[src/rtl/uart_pkg.sv]
// Shared register map, bit positions, FSM encodings and small helpers
// for the APB UART controller.
package uart_pkg;

  localparam logic [3:0] OFF_TXDATA = 4'h0;
  localparam logic [3:0] OFF_RXDATA = 4'h2;
  localparam logic [3:0] OFF_BAUD   = 4'h4;
  localparam logic [3:0] OFF_STATUS = 4'h6;
  localparam logic [3:0] OFF_CTRL   = 4'h8;

  localparam int ST_TX_BUSY  = 0;
  localparam int ST_TX_FULL  = 1;
  localparam int ST_TX_EMPTY = 2;
  localparam int ST_RX_EMPTY = 3;
  localparam int ST_RX_FULL  = 4;
  localparam int ST_OVR      = 5;
  localparam int ST_FERR     = 6;

  localparam int CT_TX_EN      = 0;
  localparam int CT_RX_EN      = 1;
  localparam int CT_LOOPBACK   = 2;
  localparam int CT_IRQ_RX_EN  = 3;
  localparam int CT_IRQ_TXE_EN = 4;

  localparam int                CTRL_W     = 5;
  localparam logic [CTRL_W-1:0] CTRL_RESET = 5'b00011;
  localparam logic [15:0]       DIV_MIN    = 16'd1;

  typedef enum logic [1:0] {
    TX_IDLE  = 2'd0,
    TX_START = 2'd1,
    TX_DATA  = 2'd2,
    TX_STOP  = 2'd3
  } tx_state_t;

  typedef enum logic [1:0] {
    RX_IDLE  = 2'd0,
    RX_START = 2'd1,
    RX_DATA  = 2'd2,
    RX_STOP  = 2'd3
  } rx_state_t;

  function automatic logic [15:0] clamp_div(input logic [15:0] div);
    return (div < DIV_MIN) ? DIV_MIN : div;
  endfunction

  // (DIV+1)/2 - 1, computed in 17 bits so DIV=0xFFFF does not wrap
  function automatic logic [15:0] half_period_m1(input logic [15:0] div);
    logic [16:0] period;
    period = {1'b0, div} + 17'd1;
    return period[16:1] - 16'd1;
  endfunction

endpackage

[src/rtl/uart_sync_fifo.sv]
// Single-clock first-word-fall-through FIFO used for the UART TX and RX queues.
module uart_sync_fifo #(
  parameter int WIDTH = 8,
  parameter int DEPTH = 8
) (
  input  logic                     clk,
  input  logic                     rst,
  input  logic                     push,
  input  logic [WIDTH-1:0]         wdata,
  input  logic                     pop,
  output logic [WIDTH-1:0]         rdata,
  output logic                     full,
  output logic                     empty,
  output logic [$clog2(DEPTH):0]   count
);

  localparam int AW = $clog2(DEPTH);
  localparam logic [AW:0] FULL_CNT = DEPTH[AW:0];

  logic [WIDTH-1:0] mem [DEPTH];
  logic [AW-1:0]    wr_ptr;
  logic [AW-1:0]    rd_ptr;
  logic [AW:0]      cnt;
  logic             do_push;
  logic             do_pop;

  assign full    = (cnt == FULL_CNT);
  assign empty   = (cnt == '0);
  assign count   = cnt;
  assign rdata   = mem[rd_ptr];
  assign do_pop  = pop & ~empty;
  // A full FIFO still accepts a push when a pop frees a slot this cycle
  assign do_push = push & (~full | do_pop);

  always_ff @(posedge clk) begin
    if (do_push) mem[wr_ptr] <= wdata;
  end

  always_ff @(posedge clk or posedge rst) begin
    if (rst) begin
      wr_ptr <= '0;
      rd_ptr <= '0;
      cnt    <= '0;
    end else begin
      if (do_push) wr_ptr <= wr_ptr + 1'b1;
      if (do_pop)  rd_ptr <= rd_ptr + 1'b1;
      case ({do_push, do_pop})
        2'b10:   cnt <= cnt + 1'b1;
        2'b01:   cnt <= cnt - 1'b1;
        default: cnt <= cnt;
      endcase
    end
  end

endmodule

[src/rtl/apb_uart_ctrl.sv]
// APB3 slave UART: TX/RX serialisers with FIFOs, programmable baud divisor,
// sticky overrun/framing flags, loopback and a registered level interrupt.
module apb_uart_ctrl
  import uart_pkg::*;
#(
  parameter int          ADDR_WIDTH  = 32,
  parameter int          DATA_WIDTH  = 16,
  parameter logic [11:0] BASE_ADDR   = 12'h600,
  parameter int          DATA_BITS   = 8,
  parameter int          FIFO_DEPTH  = 8,
  parameter logic [15:0] DEFAULT_DIV = 16'd433
) (
  input  logic                  clk,
  input  logic                  preset,
  input  logic [ADDR_WIDTH-1:0] paddr,
  input  logic                  psel,
  input  logic                  penable,
  input  logic                  pwrite,
  input  logic [DATA_WIDTH-1:0] pwdata,
  output logic [DATA_WIDTH-1:0] prdata,
  output logic                  pready,
  output logic                  pslverr,
  input  logic                  uart_rx,
  output logic                  uart_tx,
  output logic                  irq
);

  localparam int             CNT_W    = $clog2(FIFO_DEPTH) + 1;
  localparam logic [2:0]     LAST_BIT = 3'(DATA_BITS - 1);

  // Register state
  logic [15:0]       div_reg;
  logic [CTRL_W-1:0] ctrl;
  logic              ovr;
  logic              ferr;

  // FIFO interfaces
  logic                 tx_push, tx_pop, tx_full, tx_empty;
  logic                 rx_push, rx_pop, rx_full, rx_empty;
  logic [DATA_BITS-1:0] tx_rdata, rx_rdata;
  logic [CNT_W-1:0]     tx_count_unused, rx_count_unused;

  // APB decode
  logic        access, in_window, mapped, ok;
  logic        sel_tx, sel_rx, sel_baud, sel_stat, sel_ctrl;
  logic        baud_wr, stat_wr, ctrl_wr;
  logic [15:0] status, rd_val;
  logic        unused_paddr;

  // TX datapath
  tx_state_t            tx_state;
  logic [15:0]          tx_cnt, tx_div_act;
  logic [2:0]           tx_bit;
  logic [DATA_BITS-1:0] tx_shift;
  logic                 tx_line, tx_busy, tx_start;

  // RX datapath
  rx_state_t            rx_state;
  logic [15:0]          rx_cnt, rx_div_act, rx_half;
  logic [2:0]           rx_bit;
  logic [DATA_BITS-1:0] rx_shift;
  logic                 sync1, sync2, rx_in, rx_prev;
  logic                 rx_stop_done, ovr_set, ferr_set;

  assign pready       = 1'b1;
  assign uart_tx      = tx_line;
  assign unused_paddr = ^paddr[ADDR_WIDTH-1:12];

  assign access    = psel & penable;
  assign in_window = (paddr[11:4] == BASE_ADDR[11:4]);

  always_comb begin
    sel_tx   = 1'b0;
    sel_rx   = 1'b0;
    sel_baud = 1'b0;
    sel_stat = 1'b0;
    sel_ctrl = 1'b0;
    if (in_window) begin
      case (paddr[3:0])
        OFF_TXDATA: sel_tx   = 1'b1;
        OFF_RXDATA: sel_rx   = 1'b1;
        OFF_BAUD:   sel_baud = 1'b1;
        OFF_STATUS: sel_stat = 1'b1;
        OFF_CTRL:   sel_ctrl = 1'b1;
        default:    ;
      endcase
    end
  end

  assign mapped  = sel_tx | sel_rx | sel_baud | sel_stat | sel_ctrl;
  assign pslverr = access & (~mapped | (sel_tx & pwrite & tx_full) | (sel_rx & ~pwrite & rx_empty));
  assign ok      = access & ~pslverr;

  assign tx_push = ok &  pwrite & sel_tx;
  assign rx_pop  = ok & ~pwrite & sel_rx;
  assign baud_wr = ok &  pwrite & sel_baud;
  assign stat_wr = ok &  pwrite & sel_stat;
  assign ctrl_wr = ok &  pwrite & sel_ctrl;

  always_comb begin
    status               = '0;
    status[ST_TX_BUSY]   = tx_busy;
    status[ST_TX_FULL]   = tx_full;
    status[ST_TX_EMPTY]  = tx_empty;
    status[ST_RX_EMPTY]  = rx_empty;
    status[ST_RX_FULL]   = rx_full;
    status[ST_OVR]       = ovr;
    status[ST_FERR]      = ferr;
  end

  always_comb begin
    rd_val = '0;
    if (ok & ~pwrite) begin
      if (sel_rx)   rd_val[DATA_BITS-1:0] = rx_rdata;
      if (sel_baud) rd_val = div_reg;
      if (sel_stat) rd_val = status;
      if (sel_ctrl) rd_val[CTRL_W-1:0] = ctrl;
    end
    prdata       = '0;
    prdata[15:0] = rd_val;
  end

  uart_sync_fifo #(.WIDTH(DATA_BITS), .DEPTH(FIFO_DEPTH)) u_tx_fifo (
    .clk   (clk),
    .rst   (preset),
    .push  (tx_push),
    .wdata (pwdata[DATA_BITS-1:0]),
    .pop   (tx_pop),
    .rdata (tx_rdata),
    .full  (tx_full),
    .empty (tx_empty),
    .count (tx_count_unused)
  );

  uart_sync_fifo #(.WIDTH(DATA_BITS), .DEPTH(FIFO_DEPTH)) u_rx_fifo (
    .clk   (clk),
    .rst   (preset),
    .push  (rx_push),
    .wdata (rx_shift),
    .pop   (rx_pop),
    .rdata (rx_rdata),
    .full  (rx_full),
    .empty (rx_empty),
    .count (rx_count_unused)
  );

  always_ff @(posedge clk or posedge preset) begin
    if (preset) begin
      div_reg <= DEFAULT_DIV;
      ctrl    <= CTRL_RESET;
      ovr     <= 1'b0;
      ferr    <= 1'b0;
      irq     <= 1'b0;
    end else begin
      if (baud_wr) div_reg <= clamp_div(pwdata[15:0]);
      if (ctrl_wr) ctrl    <= pwdata[CTRL_W-1:0];
      // A set event in the same cycle as a W1C write keeps the flag set
      if (ovr_set)                       ovr  <= 1'b1;
      else if (stat_wr & pwdata[ST_OVR]) ovr  <= 1'b0;
      if (ferr_set)                       ferr <= 1'b1;
      else if (stat_wr & pwdata[ST_FERR]) ferr <= 1'b0;
      irq <= (ctrl[CT_IRQ_RX_EN] & ~rx_empty) |
             (ctrl[CT_IRQ_TXE_EN] & tx_empty & ~tx_busy) | ovr | ferr;
    end
  end

  // A new frame may start from IDLE or straight out of the last STOP cycle
  assign tx_busy  = (tx_state != TX_IDLE);
  assign tx_start = ctrl[CT_TX_EN] & ~tx_empty &
                    ((tx_state == TX_IDLE) | ((tx_state == TX_STOP) & (tx_cnt == tx_div_act)));
  assign tx_pop   = tx_start;

  always_ff @(posedge clk or posedge preset) begin
    if (preset) begin
      tx_state   <= TX_IDLE;
      tx_cnt     <= '0;
      tx_div_act <= DEFAULT_DIV;
      tx_bit     <= '0;
      tx_shift   <= '0;
      tx_line    <= 1'b1;
    end else if (tx_start) begin
      tx_state   <= TX_START;
      tx_cnt     <= '0;
      tx_div_act <= div_reg;
      tx_shift   <= tx_rdata;
      tx_line    <= 1'b0;
    end else begin
      case (tx_state)
        TX_IDLE: tx_line <= 1'b1;
        TX_START:
          if (tx_cnt == tx_div_act) begin
            tx_cnt   <= '0;
            tx_bit   <= '0;
            tx_line  <= tx_shift[0];
            tx_state <= TX_DATA;
          end else tx_cnt <= tx_cnt + 16'd1;
        TX_DATA:
          if (tx_cnt == tx_div_act) begin
            tx_cnt <= '0;
            if (tx_bit == LAST_BIT) begin
              tx_line  <= 1'b1;
              tx_state <= TX_STOP;
            end else begin
              tx_bit   <= tx_bit + 3'd1;
              tx_shift <= tx_shift >> 1;
              tx_line  <= tx_shift[1];
            end
          end else tx_cnt <= tx_cnt + 16'd1;
        TX_STOP:
          if (tx_cnt == tx_div_act) begin
            tx_cnt   <= '0;
            tx_state <= TX_IDLE;
          end else tx_cnt <= tx_cnt + 16'd1;
        default: tx_state <= TX_IDLE;
      endcase
    end
  end

  // Loopback taps the internal TX line directly, bypassing the synchroniser
  assign rx_in        = ctrl[CT_LOOPBACK] ? tx_line : sync2;
  assign rx_stop_done = (rx_state == RX_STOP) & (rx_cnt == rx_div_act);
  assign ferr_set     = rx_stop_done & ~rx_in;
  assign ovr_set      = rx_stop_done & rx_in & rx_full;
  assign rx_push      = rx_stop_done & rx_in & ~rx_full;

  always_ff @(posedge clk or posedge preset) begin
    if (preset) begin
      sync1      <= 1'b1;
      sync2      <= 1'b1;
      rx_prev    <= 1'b1;
      rx_state   <= RX_IDLE;
      rx_cnt     <= '0;
      rx_div_act <= DEFAULT_DIV;
      rx_half    <= '0;
      rx_bit     <= '0;
      rx_shift   <= '0;
    end else begin
      sync1   <= uart_rx;
      sync2   <= sync1;
      rx_prev <= rx_in;
      case (rx_state)
        RX_IDLE:
          if (ctrl[CT_RX_EN] & rx_prev & ~rx_in) begin
            rx_state   <= RX_START;
            rx_cnt     <= '0;
            rx_div_act <= div_reg;
            rx_half    <= half_period_m1(div_reg);
          end
        RX_START:
          if (rx_cnt == rx_half) begin
            rx_cnt   <= '0;
            rx_bit   <= '0;
            rx_state <= rx_in ? RX_IDLE : RX_DATA;
          end else rx_cnt <= rx_cnt + 16'd1;
        RX_DATA:
          if (rx_cnt == rx_div_act) begin
            rx_cnt   <= '0;
            rx_shift <= {rx_in, rx_shift[DATA_BITS-1:1]};
            if (rx_bit == LAST_BIT) rx_state <= RX_STOP;
            else                    rx_bit   <= rx_bit + 3'd1;
          end else rx_cnt <= rx_cnt + 16'd1;
        RX_STOP:
          if (rx_cnt == rx_div_act) begin
            rx_cnt   <= '0;
            rx_state <= RX_IDLE;
          end else rx_cnt <= rx_cnt + 16'd1;
        default: rx_state <= RX_IDLE;
      endcase
    end
  end

endmodule

[config.mk]
export PLATFORM = ihp-sg13g2
export DESIGN_NAME = apb_uart_ctrl
export DESIGN_NICKNAME = d
export VERILOG_FILES = /design/src/rtl/uart_pkg.sv /design/src/rtl/uart_sync_fifo.sv /design/src/rtl/apb_uart_ctrl.sv
export SDC_FILE = /design/constraint.sdc
export NUM_CORES = 1
export LEC_CHECK = 0
export ABC_AREA = 0
export BUFFER_PORTS_ARGS = -buffer_cell sg13g2_buf_2
export CORE_MARGIN = 30
export CORE_UTILIZATION = 25
export CTS_CLUSTER_DIAMETER = 100
export DETAILED_ROUTE_END_ITERATION = 6
export PLACE_DENSITY_LB_ADDON = 0.1
export SYNTH_ARGS = -nofsm -noshare
export SYNTH_HDL_FRONTEND = slang
export SYNTH_SLANG_ARGS = --single-unit
[constraint.sdc]
create_clock -name clk -period 9.3 [get_ports clk]
set_input_delay 1.86 -clock clk [delete_from_list [all_inputs] [get_ports clk]]
set_output_delay 1.86 -clock clk [all_outputs]
set_load 0.005 [all_outputs]
## Yosys cells after proc, flatten, opt, wreduce, memory -nomap -nowiden

Memory sizes are Yosys's and may differ from the RTL's.
Index checks and enable logic that the tools add are counted.

| cells by class | value |
|---|---|
| mux-type cells | 64 |
| equal/unequal tests | 36 |
| add/sub/neg operators | 14 |
| reduce and logical (&&, ||, !) cells | 27 |
| magnitude comparators | 1 |
| bitwise operators | 55 |

Operators with widths:

| operator | count |
|---|---|
| 16-bit two-way mux | 10 |
| 16-bit == test | 3 |
| 16-bit one-hot mux with 3 select lines | 1 |
| 8-bit two-way mux | 5 |
| 1-bit bitwise AND | 33 |
| 16-bit by 1-bit adder with 16-bit output (second input constant) | 2 |
| 1-bit two-way mux | 23 |
| 2-bit two-way mux | 11 |
| 2-bit nonzero test | 10 |
| 3-bit by 1-bit adder with 3-bit output (second input constant) | 6 |
| 3-bit two-way mux | 6 |
| 16-bit by 1-bit adder with 17-bit output (second input constant) | 1 |
| 16-bit by 1-bit less-than comparator with 1-bit output (second input constant) | 1 |
| 2-bit != test (second input constant) | 8 |
| 4-bit one-hot mux with 2 select lines | 2 |
| 16-bit by 1-bit subtractor with 16-bit output (second input constant) | 1 |
| 5-bit AND reduction | 3 |
| 2-bit == test (second input constant) | 6 |
| 4-bit == test (second input constant) | 3 |
| 4-bit zero test | 3 |
| 1-bit bitwise OR | 12 |
| 3-bit one-hot mux with 2 select lines | 2 |
| 1-bit inverter | 10 |
| 3-bit by 2-bit != test with 1-bit output (second input constant) | 3 |
| 20 further kinds | 32 |

| word-level totals | value |
|---|---|
| memories | 2 |
| RAM bits | 128 |
| bits of input ports | 54 |
| output and inout bits | 20 |
| logic and storage cells | 225 |
| flip-flop bits (word level) | 154 |

Memory list:

| memory | words | width | read ports | clocked after Yosys merged registers in | wr ports | line | source |
|---|---|---|---|---|---|---|---|
| u_rx_fifo.mem | 8 | 8 | 1 | 0 | 1 | uart_sync_fifo.sv:20 | `logic [WIDTH-1:0] mem [DEPTH];` |
| u_tx_fifo.mem | 8 | 8 | 1 | 0 | 1 | uart_sync_fifo.sv:20 |  |

## Longest topological paths before layout

Gate-level depths: netlist of the first run.

| depth | value |
|---|---|
| depth in word-level cells | 20 |
| gate-level depth with buffers | 10 |
| mapped depth without buffers | 8 |

## Hierarchy

Synthesis of the first run repeated with hierarchy kept, for this count alone.

| unflattened totals | value |
|---|---|
| cells, all modules | 1173 |
| area, all modules | 25439.4 um2 |

Modules (own cells, without submodules):

| module | cells each | area each (um2) | sequential area each (um2) | instances |
|---|---|---|---|---|
| apb_uart_ctrl | 703 | 12785.8 | 6564.5 | 1 |
| uart_sync_fifo | 235 | 6326.8 | 3625.2 | 2 |

## Worst setup path after synthesis of the first run

No wires, ideal clock.

| timing path | value |
|---|---|
| kind | input to output |
| from | input port paddr[0] |
| to | output port prdata[7] |
| buffers on the path | 2 |
| arrival time | 2.878 ns |
| setup slack | 4.562 ns |
| data required time | 7.440 ns |
| cell stages on the path | 7 |
| cell sequence | or4_1 > nor4_2 > and4_1 > buf_2 > and2_1 > buf_1 > a21o_1 |

| between the ends | value |
|---|---|
| longest elaborated chain between the ends | 15 |
| elaborated cells between the ends (all ways) | 34 |
| those cells by class | 4 x eq/ne; 14 x mux; 15 x bitwise; 1 x reduce/logical |

RTL lines:

| element | line | source |
|---|---|---|
| start, declared | apb_uart_ctrl.sv:15 | `input logic [ADDR_WIDTH-1:0] paddr,` |
| 4-bit by 2-bit == test with 1-bit output or 4-bit zero test (tied branches) | apb_uart_ctrl.sv:79 | `case (paddr[3:0])` |
| 1-bit two-way mux | apb_uart_ctrl.sv:79 |  |
| 1-bit two-way mux | apb_uart_ctrl.sv:78 | `if (in_window) begin` |
| 1-bit bitwise OR (4 in series) | apb_uart_ctrl.sv:90 | `assign mapped = sel_tx \| sel_rx \| sel_baud \| sel_stat \| sel_ctrl;` |
| 1-bit inverter | apb_uart_ctrl.sv:91 | `assign pslverr = access & (~mapped \| (sel_tx & pwrite & tx_full) \| (sel_rx & ~pwrite & rx_empty));` |
| 1-bit bitwise OR (2 in series) | apb_uart_ctrl.sv:91 |  |
| 1-bit bitwise AND | apb_uart_ctrl.sv:91 |  |
| 1-bit inverter | apb_uart_ctrl.sv:92 | `assign ok = access & ~pslverr;` |
| 1-bit bitwise AND | apb_uart_ctrl.sv:92 |  |
| 1-bit bitwise AND | apb_uart_ctrl.sv:113 | `if (ok & ~pwrite) begin` |
| 16-bit two-way mux (*) | apb_uart_ctrl.sv:113 |  |
| end, declared | apb_uart_ctrl.sv:20 | `output logic [DATA_WIDTH-1:0] prdata,` |

Every way passes the cells marked *; elsewhere a longest branch is shown, timed or not.

## Final worst setup path of the first run

| timing path | value |
|---|---|
| from | input port paddr[5] |
| to | output port prdata[8] |

| between the ends | value |
|---|---|
| longest elaborated chain between the ends | 14 |
| elaborated cells between the ends (all ways) | 24 |
| those cells by class | 1 x eq/ne; 8 x mux; 15 x bitwise |

RTL lines:

| element | line | source |
|---|---|---|
| 8-bit by 7-bit == test with 1-bit output (*) | apb_uart_ctrl.sv:70 | `assign in_window = (paddr[11:4] == BASE_ADDR[11:4]);` |
| 1-bit two-way mux | apb_uart_ctrl.sv:78 |  |
| 1-bit bitwise OR (4 in series) | apb_uart_ctrl.sv:90 |  |
| 1-bit inverter | apb_uart_ctrl.sv:91 |  |
| 1-bit bitwise OR (2 in series) | apb_uart_ctrl.sv:91 |  |
| 1-bit bitwise AND | apb_uart_ctrl.sv:91 |  |
| 1-bit inverter | apb_uart_ctrl.sv:92 |  |
| 1-bit bitwise AND | apb_uart_ctrl.sv:92 |  |
| 1-bit bitwise AND | apb_uart_ctrl.sv:113 |  |
| 16-bit two-way mux (*) | apb_uart_ctrl.sv:113 |  |

Marked as above.

==> qor.txt, run 1 <==
Clock skew -> 8.24 ps
Slew @ Worst Pin -> 1100 ps
Total GRT Usage -> 0.0474
Worst slack, placed -> 4010 ps
Boundary Pins -> 74
Worst setup EP type -> output port
DR vias -> 8,751
First-pass GRT wire length -> 76.0 mm
Worst R2R Path Depth -> 6
DIE AREA -> 143,000 um2
Post-Syn Area -> 25,300 um2
RSZ-0062 raised after global routing -> false
Fin. max-slew vios -> 0
Postcts setup bufs -> 0
Biggest regs -> u_rx_fifo.mem x64, u_tx_fifo.mem x64
Setup TNS -> 0 ps
Peak supply drop -> 2820 uV
Die Wd -> 378 um
Detail Placement HPWL -> 38.2 mm
CP max stage cell -> and4_1
Final nets -> 1,438
CP cell instances -> buf_2 > nand3b_1 > nor4_2 > and4_1 > and2_1 > buf_1 > nor2b_1 > buf_2
Final Non-Filler Cells -> 1,388
Vias per cell -> 6.30
Avg WL per Cell -> 37.0 um
Inserted Diodes -> 0
CTS buffer count -> 45
Filler cell count -> 6,616
Critical path depth -> 8
CP Launch Type -> input pin
Setup CP Type -> input pin to output port
Arrival time worst endpoint -> 3340 ps
Total gr overflow -> 0
DIE HEIGHT -> 378 um
CTS tree -> built
CP bufs+invs -> 3
Final Hold Vio Count -> 0
Antenna violations before repair -> 0
Post_cts resized -> 0
CTS max path bufs -> 3
Final Worst Setup Slack -> 4100 ps
Dominant cells by area after synthesis -> dfrbpq_1, mux2_1, mux4_1
Max Cap Viol -> 0
Cells after Synth -> 1,187
Worst-Skew Late Latency -> 280 ps
Top Family by Delay on Critical Path -> simple AND/OR/NAND/NOR gates
Clock transition at the registers of the reported paths -> 30 ps
Drt drc -> 0
# Taps -> 0
Final setup fails -> 0
Htree depth -> 3
P_leak -> 4670 nW
P&R area growth vs syn -> 13.0%
Register bit total from synthesis -> 282
Post-DRT Antenna Nets -> 0
Placement row count -> 84
Pwr Density -> 103 nW/um2
Hold WC Path Type -> register to register
Placed cells -> 1,337
Worst rel slew slack -> 0.563
Post-synthesis average cell area -> 21.3 um2
Largest net degree at the start of global routing -> 9
Vias in the first global route -> 9,806
RD Place Congestion -> 0.511
Drt pass-1 iters -> 4
Ys Warns -> 1
Routed wire length -> 51.3 mm
Critical path required time -> 7440 ps
Distinct cells, synth -> 34
I/O Buffers -> 52
Number of DRC markers in iteration 0 -> 267
Final worst-path cycle share -> 0.559
Max-fanout violation count -> 0
Fmax -> 192 MHz
Top cell type's share of synthesized area -> 0.546
Crit path time final -> 5200 ps
Slowest Stage Delay on Critical Path -> 310 ps
Cts hold-fix bufs -> 0
Post-synthesis sequential area ratio -> 0.546
Core region area -> 101,000 um2
Starting Density -> 0.251
CP dominant cell by count -> buf_2
Largest area contributor in the netlist -> dfrbpq_1
Share of cells above drive strength 1 -> 0.0836
CTS root buf -> buf_16
Status -> finished clean
TritonCTS Sinks -> 282
Max Fanout on Critical Path -> 8
Hold Path Cell Cnt -> 0
cell type report:
class,instances,area [um2],area share
flip-flops and latches,282,13800,0.483
clock inverters,2,18.1,0.000634
repair buffers,137,1090,0.0381
inverters,39,214,0.00749
multi-input cells,750,10300,0.360
clock buffers,49,2220,0.0777
tie cells,129,936,0.0327
path summary, 6_finish.rpt:
kind                                         from                       endpoint  slack [ps]
hold / removal                    sync1$_DFF_PP1_                sync2$_DFF_PP1_         200
max in group asynchronous                  preset         div_reg[9]$_DFFE_PP0P_        5870
min in group asynchronous                  preset          rx_cnt[2]$_DFFE_PP0P_        1920
setup reg to reg           rx_cnt[11]$_DFFE_PP0P_  u_rx_fifo.mem[6][0]$_DFFE_PP_        6840
hold reg to reg                   sync1$_DFF_PP1_                sync2$_DFF_PP1_         200
setup / recovery                         paddr[5]                      prdata[8]        4100
cells in the final DEF (no fill, tap or decap), types with 5 or more instances in the layout:
| master | count |
|---|---|
| nor2_1 | 54 |
| xor2_1 | 42 |
| dfrbpq_1 | 282 |
| and4_1 | 10 |
| nand4_1 | 25 |
| nor4_2 | 11 |
| inv_1 | 38 |
| nand2_1 | 71 |
| or2_1 | 9 |
| nor4_1 | 13 |
| xnor2_1 | 66 |
| nor2b_1 | 14 |
| nand3_1 | 34 |
| nor3_1 | 22 |
| nand2b_1 | 7 |
| a21o_1 | 6 |
| o21ai_1 | 53 |
| buf_1 | 85 |
| mux2_1 | 197 |
| buf_2 | 52 |
| or3_1 | 5 |
| buf_16 | 49 |
| a21oi_1 | 29 |
| and2_1 | 16 |
| a221oi_1 | 7 |
| mux4_1 | 32 |
| tiehi | 129 |
| a22oi_1 | 15 |
layer usage:
metal,global-route usage,routed length (um),vias to the layer above
Metal1,-,-,4673
Metal4,0.000295,148,0
Metal3,0.0863,25700,23
Metal5,0,0,-
Metal2,0.104,25500,4055
worst register-to-register path, stage by stage (launching register included):
cell and delay (ps):
dfrbpq_1 250, xor2_1 120, nor4_2 200, nand4_1 310, nor4_2 320, nand4_1 840
mux2_1 290
cell usage after synthesis:
cell and n:
xor2_1 42, and3_1 3, a221oi_1 7, a21o_1 6, or3_1 5, a21oi_1 29, nor4_1 13, nand4_1 25
inv_2 1, mux4_1 32, nand3b_1 4, or2_1 9, mux2_1 197, inv_1 38, buf_4 9, and2_1 16
a22oi_1 15, buf_8 2, o21ai_1 53, and4_1 10, buf_1 79, xnor2_1 66, nor3_2 1, tiehi 1
buf_2 25, nor4_2 11, nand3_1 34, nor2_1 54, nand2_1 71, dfrbpq_1 282, nor2b_1 14, nor3_1 22
nand2b_1 7, or4_1 4
report_power, final:
| group | internal (mW) | switching (mW) | total, mW |
|---|---|---|---|
| combinational | 0.0385 | 0.0664 | 0.105 |
| sequential | 1.66 | 0.0168 | 1.68 |
| clock | 0.768 | 0.391 | 1.16 |
through the flow:
stage / total power [mW] / area (um2) / util / hold WS (ps)
after floorplan: 1.78 / 26200 / - / 184
after global placement: 1.80 / 26400 / 0.261 / 186
after detailed placement: 1.80 / 26400 / 0.261 / 192
after CTS: 2.97 / 28600 / 0.283 / 229
after global routing: 3.03 / 28600 / 0.283 / 235
final: 2.95 / 28600 / 0.283 / 200
logic make-up (layout without fill, tap and decap cells):
logic type | count (synthesis) | in the layout | share of synthesized area
other | 1 | 129 | 0.000287
xor gates and xnor gates | 108 | 108 | 0.0619
buffers and inverters | 154 | 227 | 0.0471
DFF | 282 | 282 | 0.546
and+or+nand+nor | 303 | 303 | 0.113
AOI/OAI and AO/OA | 110 | 110 | 0.0428
muxes | 229 | 229 | 0.189
No activity file was read; power rests on OpenSTA's default activity.
==> run 2, diff against run 1 <==
Settings changed: ABC_AREA 0 to 1.
Clock period 9.3 ns to 4.7 ns, I/O delays scaled along.
==> run 2 against run 1 <==
Wire length increased by 12%. Critical path depth rose by 5. Synthesized area grew 1.0%. Hold slack lost 4.6 ps. First-iteration DRC count grew 48%. Sequential power grew 110%. Cell count is 36% higher. Setup slack got worse by 3300 ps. Clock power increased by 99%. Sequential share of layout area shrank 1.3 points. Combinational power rose to 3.1 times the previous value. Global-route usage up 0.51 points. Largest cell class unchanged. Highest routed layer unchanged.
==> qor.txt, run 2 <==
Status -> finished clean
Ys Warns -> 1
Drt pass-1 iters -> 4
Slew @ Worst Pin -> 703 ps
Distinct cells, synth -> 37
Antenna violations before repair -> 0
Critical path required time -> 3760 ps
Biggest regs -> u_rx_fifo.mem x64, u_tx_fifo.mem x64
# Taps -> 0
Cts hold-fix bufs -> 0
Arrival time worst endpoint -> 2960 ps
Vias per cell -> 5.91
I/O Buffers -> 52
Metal3 WL -> 27.7 mm
Inserted Diodes -> 0
Setup CP Type -> input pin to output port
RD Place Congestion -> 0.505
Commonest non-fill, non-tap cell in the layout -> dfrbpq_1
Dominant cells by area after synthesis -> dfrbpq_1, nand2_1, o21ai_1
CTS buffer count -> 45
Drt drc -> 0
Worst slack, placed -> 828 ps
Final Worst Setup Slack -> 800 ps
WL Metal2 -> 29.4 mm
Max Fanout on Critical Path -> 4
Die Wd -> 380 um
DIE HEIGHT -> 380 um
Filler cell count -> 6,902
Cells after Synth -> 1,624
Post-DRT Antenna Nets -> 0
Detail Placement HPWL -> 45.0 mm
Total gr overflow -> 0
Final Hold Vio Count -> 0
Post-synthesis average cell area -> 15.8 um2
Clock skew -> 7.25 ps
Hold WC Path Type -> register to register
Largest area contributor in the netlist -> dfrbpq_1
P&R area growth vs syn -> 14.9%
DR vias -> 11,197
Max Cap Viol -> 0
Post-synth top cells -> dfrbpq_1, nand2_1, o21ai_1
Top_reg_cell synth -> dfrbpq_1
Clock transition at the registers of the reported paths -> 20 ps
Fmax -> 256 MHz
Postcts setup bufs -> 0
RSZ-0062 raised after global routing -> false
Htree depth -> 3
Largest net degree at the start of global routing -> 9
Final setup fails -> 0
Register bit total from synthesis -> 282
Top cell type's share of synthesized area -> 0.540
CTS root buf -> buf_16
Worst rel slew slack -> 0.720
Max-fanout violation count -> 0
CTS max path bufs -> 3
Core region area -> 101,000 um2
Vias in the first global route -> 11,970
Avg WL per Cell -> 30.4 um
Starting Density -> 0.252
Post-synthesis sequential area ratio -> 0.540
Pwr Density -> 208 nW/um2
Share of cells above drive strength 1 -> 0.0686
Fin. max-slew vios -> 0
Peak supply drop -> 8010 uV
Number of DRC markers in iteration 0 -> 394
Boundary Pins -> 74
Setup TNS -> 0 ps
Post_cts resized -> 0
Worst-Skew Late Latency -> 280 ps
Placement row count -> 84
P_leak -> 4600 nW
DIE AREA -> 144,000 um2
Final core utilization -> 0.290
CP Launch Type -> input pin
Worst setup EP type -> output port
Final worst-path cycle share -> 0.830
Crit path time final -> 3900 ps
CTS tree -> built
Total GRT Usage -> 0.0525
First-pass GRT wire length -> 86.5 mm
Most frequent cells in the layout -> dfrbpq_1, nand2_1, o21ai_1, inv_1, tiehi
Post-Syn Area -> 25,600 um2
Top sig layer -> Metal4
Routed wire length -> 57.5 mm
Final nets -> 1,943
Hold Slack -> 196 ps
Top-count cell post-synth -> dfrbpq_1
DR WL Metal4 -> 421 um
TritonCTS Sinks -> 282
[run 2: power by group]
| part | switching (mW) | internal (mW) |
|---|---|---|
| Sequential | 0.0803 | 3.40 |
| Combinational | 0.198 | 0.130 |
| Clock | 0.777 | 1.53 |
[run 2: area by class of cell]
class / count / area [um2] / share of cell area
Sequential cell: 282 / 13800 / 0.470
Tie cell: 129 / 936 / 0.0318
Clock inverter: 2 / 12.7 / 0.000432
Inverter: 153 / 842 / 0.0286
Multi-Input combinational cell: 1107 / 10200 / 0.347
Clock buffer: 50 / 2250 / 0.0764
Timing Repair Buffer: 171 / 1340 / 0.0454
[run 2: stage by stage]
stage	instances	total power [mW]	cell area, um2
global placement	1842	3.84	27100
finish	1894	6.13	29400
detailed placement	1842	3.84	27100
CTS	1894	6.17	29400
global route	1894	6.32	29400
floorplan	1752	3.73	26500
[run 2: final timing paths]
path	from	endpoint	slack (ps)	depth (start not counted)
worst max-delay path	paddr[11]	prdata[7]	800	13
worst min-delay path	sync1$_DFF_PP1_	sync2$_DFF_PP1_	200	0
worst max register to register	rx_cnt[2]$_DFFE_PP0P_	u_rx_fifo.mem[0][1]$_DFFE_PP_	2560	11
worst min register to register	sync1$_DFF_PP1_	sync2$_DFF_PP1_	200	0
max in group asynchronous	preset	tx_div_act[13]$_DFFE_PP0P_	2600	6
min in group asynchronous	preset	ctrl[1]$_DFFE_PP1P_	1070	2
[run 2: cell families (layout without fill, tap and decap cells)]
| family | after synthesis | count (layout) | synth area share |
|---|---|---|---|
| AOI/OAI and AO/OA | 317 | 317 | 0.120 |
| other | 1 | 129 | 0.000284 |
| and+or+nand+nor | 700 | 700 | 0.226 |
| DFF | 282 | 282 | 0.540 |
| xor gates and xnor gates | 75 | 75 | 0.0426 |
| muxes | 15 | 15 | 0.0108 |
| buffers and inverters | 234 | 376 | 0.0605 |
[run 2: critical path, cell delays in order]
cell,delay [ps]
buf_2,60
nor2_1,60
nand3_1,100
nor4_1,560
nand2_1,170
nand2_1,80
nand3_1,160
nor3_1,190
nand2_1,190
inv_1,130
nand2_1,90
o21ai_1,90
buf_2,130
[run 2: layer usage]
metal / track usage / up-vias
Metal5: 0 / -
Metal4: 0 / 0
Metal3: 0.0918 / 81
Metal2: 0.121 / 5087
Metal1: - / 6029
==> run 3, diff against run 2 <==
Clock period 4.7 ns to 3.6 ns, I/O delays scaled along.
==> run 3 against run 2 <==
Critical path depth unchanged. Clock skew increased by 1.1 ps. Hold slack got worse by 4.7 ps. Sequential power increased by 31%. Global-route usage increased by 0.057 points. Flip-flop and latch count unchanged. First-iteration DRC count increased by 8.1%. Combinational power increased by 31%. Wire length increased by 1.2%. Cell area increased by 0.25%. Register-to-register slack got worse by 1200 ps. Non-clock buffer count increased by 9. Critical path type unchanged. Largest power group unchanged. Highest routed layer unchanged.
==> qor.txt, run 3 (synthesis results as in run 2) <==
Vias per cell -> 5.96
Final setup fails -> 0
Worst R2R Path Depth -> 10
Peak supply drop -> 6080 uV
Max Cap Viol -> 0
Post-DRT Antenna Nets -> 0
Total gr overflow -> 0
Boundary Pins -> 74
CP dominant cell by count -> nand2_1
Final worst-path cycle share -> 0.854
Slew @ Worst Pin -> 459 ps
# Taps -> 0
Detail Placement HPWL -> 45.7 mm
Postcts setup bufs -> 0
Max Fanout on Critical Path -> 8
Biggest regs -> u_rx_fifo.mem x64, u_tx_fifo.mem x64
Fin. max-slew vios -> 0
P_leak -> 4600 nW
Pwr Density -> 272 nW/um2
Final nets -> 1,952
Filler cell count -> 6,911
Sequential cell area -> 13,800 um2
RD Place Congestion -> 0.507
Max-fanout violation count -> 0
CP max stage cell -> nor3_1
RSZ-0062 raised after global routing -> false
Die Wd -> 380 um
CP Launch Type -> input pin
Avg WL per Cell -> 30.6 um
Vias in the first global route -> 12,095
Drt drc -> 0
Clock skew -> 8.36 ps
R2R setup slack -> 1340 ps
Multi-input logic area -> 10,200 um2
Slowest Stage Delay on Critical Path -> 250 ps
DIE AREA -> 144,000 um2
Share of cells above drive strength 1 -> 0.0679
Placement row count -> 84
Setup CP Type -> input pin to output port
Crit path time final -> 3070 ps
Fmax -> 325 MHz
Critical path required time -> 2880 ps
TritonCTS Sinks -> 282
Status -> finished clean
Worst rel slew slack -> 0.817
Core region area -> 101,000 um2
CTS root buf -> buf_16
Hold WC Path Type -> register to register
Drt pass-1 iters -> 4
Starting Density -> 0.252
Worst Hold End -> sync2$_DFF_PP1_
CTS max path bufs -> 3
DR vias -> 11,335
CTS tree -> built
Hold Path Cell Cnt -> 0
Routed wire length -> 58.2 mm
Setup TNS -> 0 ps
Design area -> 29,500 um2
Arrival time worst endpoint -> 2350 ps
Htree depth -> 3
First-pass GRT wire length -> 87.2 mm
Worst-Skew Late Latency -> 280 ps
DIE HEIGHT -> 380 um
Cts hold-fix bufs -> 0
Inserted Diodes -> 0
Placed Instance Area -> 27,200 um2
CP cell instances -> buf_2 > inv_1 > nand3b_1 > nor4_1 > buf_1 > nand2_1 > nand2_1 > nand3_1 > nor3_1 > nand2_1 > buf_1 > nor2_1 > buf_2
Worst reg2reg path endpoint -> u_rx_fifo.mem[0][0]$_DFFE_PP_
Worst setup EP type -> output port
Total GRT Usage -> 0.0531
Post_cts resized -> 0
CTS buffer count -> 45
P&R area growth vs syn -> 15.2%
Hold Startpoint -> sync1$_DFF_PP1_
Final Hold Vio Count -> 0
Antenna violations before repair -> 0
Number of DRC markers in iteration 0 -> 426
Largest net degree at the start of global routing -> 9
Most frequent cells in the layout -> dfrbpq_1, nand2_1, o21ai_1, inv_1, tiehi
Commonest non-fill, non-tap cell in the layout -> dfrbpq_1
R2R Path Start -> rx_cnt[0]$_DFFE_PP0P_
Clock transition at the registers of the reported paths -> 20 ps
I/O Buffers -> 52
[run 3: metal layers]
layer / vias to the layer above / GRT usage / part of all wire / wire, um
Metal3: 66 / 0.0932 / 0.49 / 28400
Metal1: 6038 / - / - / -
Metal5: - / 0 / 0 / 0
Metal2: 5231 / 0.122 / 0.51 / 29700
Metal4: 0 / 0 / 0.0031 / 183
[run 3: report_power, final]
group	switching, mW	internal [mW]
sequential	0.104	4.44
clock	1.02	2.02
combinational	0.261	0.170
total	1.38	6.63
[run 3: layout make-up]
type,count,share of cell area
multi-input combinational,1107,0.346
clock buffer,50,0.0770
tie,129,0.0318
inverter,153,0.0286
sequential,282,0.469
timing repair buffer,180,0.0475
[run 3: stage by stage]
stage	hold WS [ps]	util	power, mW	setup slack, ps	std cells
2_1_floorplan	184	-	4.87	49.3	1752
3_3_place_gp	187	0.268	5.01	445	1851
3_5_place_dp	184	0.268	5.02	376	1851
4_1_cts	192	0.291	8.08	369	1901
5_1_grt	193	0.291	8.27	110	1901
6_report	191	0.291	8.02	527	1901
[run 3: how the worst max path moves through the flow]
stage	start	endpoint	slack, ps
floorplan	preset	ctrl[0]$_DFFE_PP1P_	50
global placement	paddr[6]	prdata[7]	450
detailed placement	paddr[11]	prdata[7]	380
CTS	paddr[11]	prdata[7]	370
global route	paddr[11]	prdata[7]	110
finish	paddr[6]	prdata[15]	530
[run 3: worst max-delay path, delay by kind of cell]
kind | cells | cell delay (ps)
buf+inv | 5 | 550
simple gates | 8 | 1070
